==> config.mk <==
export PLATFORM = asap7
export DESIGN_NAME = fetch_ctrl
export DESIGN_NICKNAME = d
export VERILOG_FILES = /design/src/rtl/fetch_pkg.sv /design/src/rtl/fetch_ctrl_sat_counter.sv /design/src/rtl/fetch_ctrl.sv
export SDC_FILE = /design/constraint.sdc
export NUM_CORES = 1
export LEC_CHECK = 0
export BUFFER_PORTS_ARGS = -buffer_cell BUFx2_ASAP7_75t_R
export CORE_ASPECT_RATIO = 0.9
export CORE_MARGIN = 1
export CORE_UTILIZATION = 40
export CORNER = WC
export CTS_CLUSTER_DIAMETER = 10
export CTS_CLUSTER_SIZE = 40
export DETAILED_ROUTE_END_ITERATION = 8
export PLACE_DENSITY = 0.67
export SKIP_CTS_REPAIR_TIMING = 1
export SLEW_MARGIN = 40
export SYNTH_ARGS = -nofsm -noshare
export SYNTH_HDL_FRONTEND = slang
export SYNTH_SLANG_ARGS = --single-unit
==> constraint.sdc <==
# times in ps, capacitances in fF
create_clock -name clk -period 460 [get_ports clk]
set_input_delay 46 -clock clk [delete_from_list [all_inputs] [get_ports clk]]
set_output_delay 46 -clock clk [all_outputs]
set_load 1 [all_outputs]
==> src/rtl/fetch_pkg.sv <==
// Shared fetch-unit types: controller states and PC step.
package fetch_pkg;

  typedef enum logic [1:0] {
    BOOT,
    RUN,
    WAIT_MEM,
    DRAIN
  } fetch_state_t;

  localparam logic [31:0] PC_INC = 32'd4;

endpackage

==> src/rtl/fetch_ctrl_sat_counter.sv <==
// Saturating up-counter; holds at all-ones instead of wrapping.
module sat_counter #(
  parameter int W = 16
) (
  input  logic         clk,
  input  logic         rst_n,
  input  logic         inc,
  output logic [W-1:0] count
);

  always_ff @(posedge clk or negedge rst_n) begin
    if (!rst_n) begin
      count <= '0;
    end else if (inc && (count != '1)) begin
      count <= count + 1'b1;
    end
  end

endmodule

==> src/rtl/fetch_ctrl.sv <==
// Fetch controller: next-PC select, stall/flush generation, redirect drain.
module fetch_ctrl
  import fetch_pkg::*;
#(
  parameter logic [31:0] RESET_VEC = 32'h0000_0000,
  parameter int          CNT_W     = 16
) (
  input  logic             clk,
  input  logic             rst_n,
  input  logic [31:0]      pc_f,
  input  logic             imem_ready,
  input  logic             hazard_stall,
  input  logic             branch_taken_e,
  input  logic [31:0]      branch_target_e,
  output logic [31:0]      pc_next,
  output logic             stall_f,
  output logic             stall_d,
  output logic             flush_d,
  output logic             flush_e,
  output logic             imem_req,
  output logic [CNT_W-1:0] stall_cnt
);

  fetch_state_t state_q, state_n;
  logic [31:0]  redir_q, redir_n;
  logic [31:0]  drain_tgt;

  always_ff @(posedge clk or negedge rst_n) begin
    if (!rst_n) begin
      state_q <= BOOT;
      redir_q <= '0;
    end else begin
      state_q <= state_n;
      redir_q <= redir_n;
    end
  end

  // A branch resolving during drain replaces the pending target at once.
  assign drain_tgt = branch_taken_e ? branch_target_e : redir_q;

  always_comb begin
    state_n  = state_q;
    redir_n  = redir_q;
    pc_next  = pc_f + PC_INC;
    stall_f  = 1'b0;
    stall_d  = 1'b0;
    flush_d  = 1'b0;
    flush_e  = 1'b0;
    imem_req = 1'b0;
    unique case (state_q)
      BOOT: begin
        pc_next = RESET_VEC;
        flush_d = 1'b1;
        state_n = RUN;
      end
      RUN, WAIT_MEM: begin
        imem_req = 1'b1;
        if (branch_taken_e) begin
          flush_d = 1'b1;
          flush_e = 1'b1;
          if (imem_ready) begin
            pc_next = branch_target_e;
            state_n = RUN;
          end else begin
            stall_f = 1'b1;
            redir_n = branch_target_e;
            state_n = DRAIN;
          end
        end else begin
          if (hazard_stall) begin
            stall_f = 1'b1;
            stall_d = 1'b1;
            flush_e = 1'b1;
          end else if (!imem_ready) begin
            stall_f = 1'b1;
            flush_d = 1'b1;
          end
          state_n = imem_ready ? RUN : WAIT_MEM;
        end
      end
      DRAIN: begin
        imem_req = 1'b1;
        flush_d  = 1'b1;
        flush_e  = branch_taken_e;
        pc_next  = drain_tgt;
        redir_n  = drain_tgt;
        stall_f  = !imem_ready;
        if (imem_ready) begin
          state_n = RUN;
        end
      end
      default: begin
        state_n = BOOT;
      end
    endcase
  end

  sat_counter #(
    .W(CNT_W)
  ) u_stall_cnt (
    .clk  (clk),
    .rst_n(rst_n),
    .inc  (stall_f),
    .count(stall_cnt)
  );

endmodule

==> asap7_excerpts/config.mk <==
# Excerpt of asap7/config.mk
# The design's config.mk overrides what is set with ?=.
export DONT_USE_CELLS          = *x1p*_ASAP7* *xp*_ASAP7*
export DONT_USE_CELLS          += SDF* ICG*
export MIN_ROUTING_LAYER       ?= M2
export MIN_CLK_ROUTING_LAYER   ?= M4
export MAX_ROUTING_LAYER       ?= M7
==> asap7_excerpts/tech.lef <==
# Excerpt of asap7/lef/asap7_tech_1x_201209.lef
LAYER M2
  TYPE ROUTING ;
  DIRECTION HORIZONTAL ;
  WIDTH 0.018 ;
  PITCH 0.045 0.036 ;
END M2
LAYER M3
  TYPE ROUTING ;
  DIRECTION VERTICAL ;
  PITCH 0.036 ;
  WIDTH 0.018 ;
END M3
LAYER M4
  TYPE ROUTING ;
  DIRECTION HORIZONTAL ;
  PITCH 0.048 ;
  WIDTH 0.024 ;
END M4
LAYER M5
  TYPE ROUTING ;
  DIRECTION VERTICAL ;
  PITCH 0.048 ;
  WIDTH 0.024 ;
END M5
LAYER M6
  TYPE ROUTING ;
  DIRECTION HORIZONTAL ;
  PITCH 0.064 ;
  WIDTH 0.032 ;
END M6
LAYER M7
  TYPE ROUTING ;
  DIRECTION VERTICAL ;
  PITCH 0.064 ;
  WIDTH 0.032 ;
  TYPE ROUTING ;
  DIRECTION VERTICAL ;
END M7
# Excerpt of asap7/lef/asap7sc7p5t_28_R_1x_220121a.lef
SITE asap7sc7p5t
  CLASS CORE ;
  SIZE 0.054 BY 0.270 ;
END asap7sc7p5t
==> asap7_excerpts/setRC.tcl <==
# Excerpt of asap7/setRC.tcl
# Resistance in kohm and capacitance in fF, per um of wire. Final timing uses extracted values instead.
set_layer_rc -layer M2 -resistance 4.62311E-02 -capacitance 1.84542E-01
set_layer_rc -layer M3 -resistance 3.63251E-02 -capacitance 1.53955E-01
set_layer_rc -layer M4 -resistance 2.03083E-02 -capacitance 1.89434E-01
set_layer_rc -layer M5 -resistance 1.93005E-02 -capacitance 1.71593E-01
set_layer_rc -layer M6 -resistance 1.18619E-02 -capacitance 1.76146E-01
set_layer_rc -layer M7 -resistance 1.25311E-02 -capacitance 1.47030E-01
set_wire_rc -signal -resistance 3.23151E-02 -capacitance 1.73323E-01
set_wire_rc -clock -resistance 5.13971E-02 -capacitance 1.44549E-01
==> asap7_excerpts/cells.lib <==
/* Excerpt of the cell library that the flow read, with its values unchanged. Cells: for some kinds
   of gate, the type with the most instances after synthesis. It also covers part of the worst setup
   path after layout. Delay tables are given for some arcs of that path, cut to the rows and columns
   near its slews and loads. Where several tables fit an arc's edges, the slowest sets its delay;
   tables that set no delay on this path are left out. Units and nominal conditions, the same in
   each file, are given once. Everything else is left out. */
/* asap7/lib/NLDM/asap7sc7p5t_AO_RVT_SS_nldm_211120.lib.gz */
library (asap7sc7p5t_AO_RVT_SS_nldm_211120) {
  delay_model : table_lookup;
  capacitive_load_unit (1,ff);
  leakage_power_unit : "1pW";
  time_unit : "1ps";
  voltage_unit : "1V";
  nom_temperature : 100;
  nom_voltage : 0.63;
  operating_conditions (PVT_0P63V_100C) {
    process : 1;
    temperature : 100;
    voltage : 0.63;
  }
  lu_table_template (delay_template_7x7_x1) {
    variable_1 : input_net_transition;
    variable_2 : total_output_net_capacitance;
  }
  cell (AO21x1_ASAP7_75t_R) {
    area : 0.08748;
    leakage_power () {
      value : 1595.57;
    }
    pin (Y) {
      direction : output;
      function : "(A1 * A2) + (B)";
      max_capacitance : 46.08;
    }
    pin (A1) {
      direction : input;
      capacitance : 0.514506;
    }
    pin (A2) {
      direction : input;
      capacitance : 0.528252;
    }
    pin (B) {
      direction : input;
      capacitance : 0.529141;
    }
  }
  cell (AO222x2_ASAP7_75t_R) {
    area : 0.17496;
    pin (Y) {
      direction : output;
      function : "(A1 * A2) + (B1 * B2) + (C1 * C2)";
      max_capacitance : 92.16;
      timing () {
        related_pin : "C1";
        timing_sense : positive_unate;
        timing_type : combinational;
        when : "(A1 * !A2 * B1 * !B2 * C2)";
        cell_fall (delay_template_7x7_x1) {
          index_1 ("20, 40, 80");
          index_2 ("1.44, 2.88, 5.76");
          values ( \
            "64.2615, 71.1275, 81.8288", \
            "69.2315, 76.0949, 86.7875", \
            "80.7517, 87.5712, 98.1947" \
          );
        }
      }
    }
    pin (A1) {
      direction : input;
      capacitance : 0.505873;
    }
    pin (A2) {
      direction : input;
      capacitance : 0.476042;
    }
    pin (B1) {
      direction : input;
      capacitance : 0.502801;
    }
    pin (B2) {
      direction : input;
      capacitance : 0.460242;
    }
    pin (C1) {
      direction : input;
      capacitance : 0.547447;
    }
    pin (C2) {
      direction : input;
      capacitance : 0.504078;
    }
  }
}
/* asap7/lib/NLDM/asap7sc7p5t_INVBUF_RVT_SS_nldm_220122.lib.gz */
library (asap7sc7p5t_INVBUF_RVT_SS_nldm_211120) {
  lu_table_template (delay_template_7x7_x1) {
    variable_1 : input_net_transition;
    variable_2 : total_output_net_capacitance;
  }
  cell (BUFx3_ASAP7_75t_R) {
    area : 0.08748;
    pin (Y) {
      direction : output;
      function : "A";
      max_capacitance : 92.16;
      timing () {
        related_pin : "A";
        timing_sense : positive_unate;
        timing_type : combinational;
        cell_rise (delay_template_7x7_x1) {
          index_1 ("40, 80");
          index_2 ("2.88, 5.76");
          values ( \
            "37.6256, 44.2903", \
            "47.4832, 54.324" \
          );
        }
      }
    }
    pin (A) {
      direction : input;
      capacitance : 0.587707;
    }
  }
  cell (INVx1_ASAP7_75t_R) {
    area : 0.04374;
    leakage_power () {
      value : 707.158;
    }
    pin (Y) {
      direction : output;
      function : "!A";
      max_capacitance : 46.08;
    }
    pin (A) {
      direction : input;
      capacitance : 0.578766;
    }
  }
}
/* asap7/lib/NLDM/asap7sc7p5t_SEQ_RVT_SS_nldm_220123.lib */
library (asap7sc7p5t_SEQ_RVT_SS_nldm_220123) {
  cell (DFFASRHQNx1_ASAP7_75t_R) {
    area : 0.37908;
    leakage_power () {
      value : 4004.39;
    }
    pin (QN) {
      direction : output;
      function : "IQN";
      max_capacitance : 46.08;
    }
    pin (CLK) {
      direction : input;
      capacitance : 0.433982;
    }
    pin (D) {
      direction : input;
      capacitance : 0.527811;
    }
    pin (RESETN) {
      direction : input;
      capacitance : 0.704025;
    }
    pin (SETN) {
      direction : input;
      capacitance : 1.02641;
    }
    ff (IQN,IQNN) {
      clear : "!SETN";
      clocked_on : "CLK";
      next_state : "!D";
      preset : "!RESETN";
    }
  }
}
/* asap7/lib/NLDM/asap7sc7p5t_SIMPLE_RVT_SS_nldm_211120.lib.gz */
library (asap7sc7p5t_SIMPLE_RVT_SS_nldm_211120) {
  lu_table_template (delay_template_7x7_x1) {
    variable_1 : input_net_transition;
    variable_2 : total_output_net_capacitance;
  }
  cell (AND2x4_ASAP7_75t_R) {
    area : 0.1458;
    pin (Y) {
      direction : output;
      function : "(A * B)";
      max_capacitance : 184.32;
      timing () {
        related_pin : "B";
        timing_sense : positive_unate;
        timing_type : combinational;
        cell_fall (delay_template_7x7_x1) {
          index_1 ("20, 40");
          index_2 ("5.76, 11.52, 23.04");
          values ( \
            "37.0414, 44.9391, 59.4154", \
            "43.9945, 51.88, 66.2392" \
          );
        }
      }
    }
    pin (A) {
      direction : input;
      capacitance : 0.952813;
    }
    pin (B) {
      direction : input;
      capacitance : 0.914873;
    }
  }
  cell (NOR2x1_ASAP7_75t_R) {
    area : 0.08748;
    leakage_power () {
      value : 1352.53;
    }
    pin (Y) {
      direction : output;
      function : "(!A * !B)";
      max_capacitance : 46.08;
      timing () {
        related_pin : "B";
        timing_sense : negative_unate;
        timing_type : combinational;
        cell_fall (delay_template_7x7_x1) {
          index_1 ("20, 40");
          index_2 ("1.44, 2.88");
          values ( \
            "19.281, 26.4083", \
            "25.8017, 33.9297" \
          );
        }
      }
    }
    pin (A) {
      direction : input;
      capacitance : 0.940205;
    }
    pin (B) {
      direction : input;
      capacitance : 0.955654;
    }
  }
}
* After elaboration in Yosys (flattened, before gate mapping)
Index checks and enable logic that the tools add are counted.
Storage, ports and cells: output and inout port bits 53, register bits after elaboration 50, input bits 69, logic and storage cells 45
Operators by class: reduce and logical (&&, ||, !) cells 8, muxes and demuxes 25, eq/ne operators 7, add/subtract/negate cells 2
Operators with widths (count):
- $mux W32 | 5
- $pmux W32 S3 | 1
- $pmux W32 S2 | 1
- $add A32 B3 Y32 const B | 1
- $add A16 B1 Y16 const B | 1
- $ne A16 B16 Y1 const B | 1
- $mux W1 | 10
- $mux W2 | 4
- $ne A2 B2 Y1 const B | 3
- $pmux W1 S2 | 3
- $pmux W2 S3 | 1
- $eq A2 B2 Y1 const B | 2
- $reduce_or A2 Y1 | 2
- $reduce_and A3 Y1 | 1
- $reduce_or A3 Y1 | 1
- $eq A2 B1 Y1 const B | 1
- $logic_not A2 Y1 | 1
- $reduce_bool A2 Y1 | 1
- $logic_and A1 B1 Y1 | 1
- $logic_not A1 Y1 | 1

* Depth between registers and ports, before layout
depth in word-level cells 5, mapped depth 7, gate-level depth less buffers 6

* Hierarchy
A second synthesis with hierarchy kept.
Unflattened totals: cell total of the unflattened synthesis 436, area total of the unflattened synthesis 57.343 um^2
By module, submodules not included:
- fetch_ctrl | instances 1, area an instance 45.242 um^2, seq. area each 12.889 um^2, cells each 357
- sat_counter | instances 1, area an instance 12.101 um^2, seq. area each 6.065 um^2, cells each 79

* Worst setup path before layout
OpenSTA, ideal clock, no wires.
path kind reg2reg, start point register u_stall_cnt.count[0], end point register u_stall_cnt.count[15], slack -4.4 ps, data arrival time 426.1 ps, period minus slack after synthesis 464.4 ps, library setup time 38.3 ps, buffers on the path 0, stages on the path, launching flop included 6, path through DFFASRHQNx1 -> OR4x2 -> OR2x2 -> OR4x2 -> OR5x1 -> NAND2x1
Between the ends: longest elaborated chain between the ends 2, elaborated cells between the ends (all ways) 3
Ends and longest elaborated chain:
- start, declared | RTL line fetch_ctrl_sat_counter.sv:8 | output logic [W-1:0] count
- start signal, assigned | RTL line fetch_ctrl_sat_counter.sv:15 | count <= count + 1'b1;
- parallel branches: the longest is 2 deep, another holds $add A16 B1 Y16
Several ways; the timed one is not identified. A chain may end at the register's enable or synchronous reset.

* Final worst setup path
start point register state_q[1], end point output port pc_next[11]
Between the ends: longest elaborated chain between the ends 3, elaborated cells between the ends (all ways) 6
Ends and longest elaborated chain:
- start, declared | RTL line fetch_ctrl.sv:24 | fetch_state_t state_q, state_n;
- start signal, assigned | RTL line fetch_ctrl.sv:33 | state_q <= state_n;
- $eq A2 B1 Y1 or $eq A2 B2 Y1 (tied branches) | RTL line fetch_ctrl.sv:50 | unique case (state_q)
- $reduce_or A2 Y1 | RTL line fetch_ctrl.sv:50
- $pmux W32 S3 * | RTL line fetch_ctrl.sv:50
- end, declared | RTL line fetch_ctrl.sv:15 | output logic [31:0] pc_next,
Mark *: on every way between the ends. The rest lies on a longest branch, timed or not.

* The excerpt's cells in the synthesized netlist
Cells by type:
- AO21x1 | count 52, area 4.549 um^2
- NOR2x1 | count 51, area 4.461 um^2
- DFFASRHQNx1 | count 50, area 18.954 um^2
- INVx1 | count 42, area 1.837 um^2
- AO222x2 | count 18, area 3.149 um^2
- other types (27) | count 202, area 21.637 um^2
- all cells | count 415, area 54.588 um^2

* Cell delays on the worst setup path of the routed design
With extracted wires. A load is pins plus wire; the timer also models wire resistance, so a delay can differ from the table's value at that load.
Launch: path kind reg2out, launch clock arrival 88.8 ps
Arcs:
- DFFASRHQNx1 | arc CLK -> QN, transitions rise -> rise, wire delay to the input 0.0 ps, input transition 48.4 ps, output load 1.96 fF, cell delay 103.1 ps, arrival at the output 191.9 ps
- BUFx3 | arc A -> Y, transitions rise -> rise, wire delay to the input 0.3 ps, input transition 49.7 ps, output load 3.08 fF, cell delay 40.4 ps, arrival at the output 232.5 ps
- NOR2x1 | arc B -> Y, transitions rise -> fall, wire delay to the input 0.3 ps, input transition 22.1 ps, output load 2.60 fF, cell delay 25.7 ps, arrival at the output 258.5 ps
- AO21x2 | arc B -> Y, transitions fall -> fall, wire delay to the input 0.2 ps, input transition 34.4 ps, output load 4.15 fF, cell delay 54.5 ps, arrival at the output 313.3 ps
- AND2x4 | arc B -> Y, transitions fall -> fall, wire delay to the input 0.8 ps, input transition 32.6 ps, output load 7.88 fF, cell delay 43.6 ps, arrival at the output 357.7 ps
- AO222x2 | arc C1 -> Y, transitions fall -> fall, wire delay to the input 2.0 ps, input transition 30.1 ps, output load 0.80 fF, cell delay 63.7 ps, arrival at the output 423.4 ps
- BUFx3 | arc A -> Y, transitions fall -> fall, wire delay to the input 0.1 ps, input transition 21.9 ps, output load 1.14 fF, cell delay 30.0 ps, arrival at the output 453.5 ps
At the end point: data arrival time 453.6 ps, data required time 414.0 ps, slack -39.6 ps

==> flow_summary.yaml <==
outcome:
  outcome: "finished, violations left"
  failed_checks: "negative setup slack"
detailed_routing:
  drt_iter0_drc: 169
  ant_nets: 0
  wl_m4_um: 142
  post_drt_via_cell_ratio: 6.78
  drc_violations: 0
  wl_m2_um: 536
  total_m3_wirelength_after_detailed_routing_um: 652
  drt_pre_antenna_iters: 4
  detail_route.wl_per_cell_um: 1.91
  top_layer_used: "M5"
  detailroute.via_count: 4978
  drt-total-wl_um: 1400
sta:
  hold-worst-slack_ps: 8.21
  hold_violations: 0
  achievable-frequency_mhz: 2000
  fin_crit_ps: 500
  final.setup.tns_ps: -766
  final_max_slew_viol_count: 0
  slack_of_the_critical_path_ps: -39.6
  tightestPinTransition_ps: 178
  rsz0062_at_grt: "true"
  clock-skew-final_ps: 6.98
  setup_violations: 25
  max_slew_margin_pct: 44.2
  timing.final.crit_share_pct: 109
setup_path:
  critical_path.startpoint_type: "flop"
  crit_path_end_kind: "primary output"
  worst_path_most_repeated_cell: "BUFx3_ASAP7_75t_R"
  cp_max_fo: 9
  worst_setup_path_endpoint: "pc_next[11]"
  r2r.worst_path.cells: 8
  cp_data_required_time_ps: 414
  r2r-end: "u_stall_cnt.count[15]"
  regToRegStartpoint: "state_q[1]"
  regToRegSetupSlack_ps: -4
  crit_family: "compound AO/OA/AOI/OAI gates"
  cp_num_buf_inv: 2
  worstPathCellList: "BUFx3 > NOR2x1 > AO21x2 > AND2x4 > AO222x2 > BUFx3"
  worst_setup_path_startpoint: "state_q[1]"
  worst-setup-path-type: "reg -> out"
  crit_path_top_delay_cell: "DFFASRHQNx1_ASAP7_75t_R"
  critical-path-max-stage-delay_ps: 103
  arrival_ps: 454
  worstSetupPathDepth: 6
synth:
  ys_warn_count: 1
  average_footprint_of_a_synthesized_cell_sq_um: 0.132
  portion_of_the_post_synthesis_area_used_by_sequential_elements_pct: 34.7
  count_of_cell_types_in_the_netlist: 32
  netlist_area_sq_um: 54.6
  ys_seq_elements: 50
  synth_ff_type: "DFFASRHQNx1_ASAP7_75t_R"
  synth_cells: 415
  postSynth.asyncResetShare_pct: 100
power:
  ir_drop_uv: 1610
  clkPwrFrac_pct: 15.4
  cellInternalPower_uw: 234
  power.share.sequential_pct: 37.7
  power_switching_uw: 130
  power_per_cell_area_mw_per_mm2: 4890
  switching_share_pct: 35.6
  static-leakage-power_uw: 0.732
  pwr-share-comb_pct: 46.9
floorplan:
  initial_utilization_pct: 41.2
  die_h_um: 13.1
  core-area_sq_um: 132
  fp.dieArea_sq_um: 187
  num_rows: 40
  die_w_um: 14.3
  num_io_pins: 122
job:
  cap_violations: 0
global_routing:
  grt_pass1_vias: 4509
  grt_max_degree: 53
  grt_pass1_wl_um: 2090
  gr-usage-all-layers_pct: 8.64
  globalRouteOverflowTotal: 0
finish:
  n_antenna_cell: 0
  stdcell_area_sq_um: 74.5
  flow.area_growth_from_synthesis_pct: 36.5
  final_layout_size_suffix_gt1_share_pct: 47.2
  commonest_non_fill_non_tap_cell_in_the_layout: "BUFx2_ASAP7_75t_R"
  layout_common_cells: "BUFx2_ASAP7_75t_R, NOR2x1_ASAP7_75t_R, AO21x1_ASAP7_75t_R, DFFASRHQNx1_ASAP7_75t_R, TIEHIx1_ASAP7_75t_R"
  layout.nets: 722
  fillerInstances: 729
place:
  port_buffers: 121
  gpl.final_weighted_congestion: 0.551
  dpl_cell_area_sq_um: 68.9
  dp_hpwl_um: 1040
clock_network:
  cts_max_level: 2
  clockBufferDepth: 2
  cts_root_buffer: "BUFx4_ASAP7_75t_R"
  clk-insertion-delay-late_ps: 89
  cts-buffers-inserted: 5
  clk_pin_slew_worst_paths_ps: 48
  clock_sinks: 50
  tritoncts: "done"
worst_hold_path:
  path_class_of_the_lowest_slack_min_delay_path: "in -> reg"
[registers in the layout (all words and copies together) (netlist names)]
register	count
redir_q	32
state_q	2
u_stall_cnt.count	16
[power groups by stage]
stage          Sequential (uW)  Clock, uW  Combinational, uW
6_report                   137       56.3                171
5_1_grt                    139       59.8                180
3_5_place_dp               140          0                160
4_1_cts                    138       57.5                160
2_1_floorplan              140          0                105
3_3_place_gp               139          0                159
[final cells by class]
type	instances	area (sq um)	share of cell area, %
Clock inverter	3	0.496	0.665
Sequential cell	50	19.0	25.4
Tie cell	50	2.19	2.94
Clock buffer	5	0.510	0.685
Multi-Input combinational cell	293	32.0	42.9
Inverter	43	1.92	2.58
Tap cell	80	2.33	3.13
Timing Repair Buffer	210	16.1	21.6
[tightest hold or removal path, delay by kind of cell]
kind	cells	cell delay, ps
buffers and inverters	2	50
AOI/OAI and AO/OA	1	31
[cell usage after synthesis, types with 8 or more instances]
library cell | n | share of area (%)
DFFASRHQNx1_ASAP7_75t_R | 50 | 35
INVx1_ASAP7_75t_R | 42 | 3.4
AO21x1_ASAP7_75t_R | 52 | 8.3
AO222x2_ASAP7_75t_R | 18 | 5.8
XOR2x2_ASAP7_75t_R | 17 | 5.0
AND5x1_ASAP7_75t_R | 10 | 2.1
OR3x1_ASAP7_75t_R | 11 | 1.8
AND3x1_ASAP7_75t_R | 18 | 2.9
NAND2x1_ASAP7_75t_R | 14 | 2.2
AND4x1_ASAP7_75t_R | 19 | 3.6
NOR2x1_ASAP7_75t_R | 51 | 8.2
XNOR2x2_ASAP7_75t_R | 15 | 4.4
AND2x2_ASAP7_75t_R | 11 | 1.8
OR2x2_ASAP7_75t_R | 11 | 1.8
BUFx2_ASAP7_75t_R | 29 | 3.9
AO32x1_ASAP7_75t_R | 8 | 1.7
[cell families (layout without fill, tap and decap cells)]
logic type               Yosys count  count (layout)  share of synthesized area [%]
adder cells (fa/ha/maj)            1               1                          0.240
buffers and inverters             73             261                           7.61
AND/OR/NAND/NOR                  156             158                           26.6
XOR/XNOR                          36              36                           10.7
other                              1              50                         0.0801
flip-flops                        50              50                           34.7
AO/OA/AOI/OAI                     98              98                           20.1
[how the worst min path moves through the flow]
stage / from / endpoint / slack (ps) / cells past startpoint
2_1_floorplan: rst_n / redir_q[0] / 18 / 0
3_3_place_gp: branch_target_e[16] / redir_q[16] / 84 / 2
3_5_place_dp: branch_target_e[14] / redir_q[14] / 85 / 2
4_1_cts: rst_n / u_stall_cnt.count[10] / -23 / 1
5_1_grt: branch_target_e[16] / redir_q[16] / 4 / 3
6_report: branch_target_e[12] / redir_q[12] / 8 / 3
[metrics by stage]
stage               std cells  util, %  worst slack (ps)  total power [uW]
global route              734     56.3             -54.3               378
finish                    734     56.3             -39.6               364
global placement          678     52.1             -18.1               298
detailed placement        678     52.1             -21.7               300
CTS                       686     52.8             -96.8               355
floorplan                 464        -             -3.20               245
[per-layer routing]
layer  GRT usage [%]  vias up
M5              2.99        0
M7                 0        -
M4              2.70       77
M2              20.1     2682
M1                 -     1887
M6                 0        0
M3              16.6      332
(Power assumes the default switching activity.)
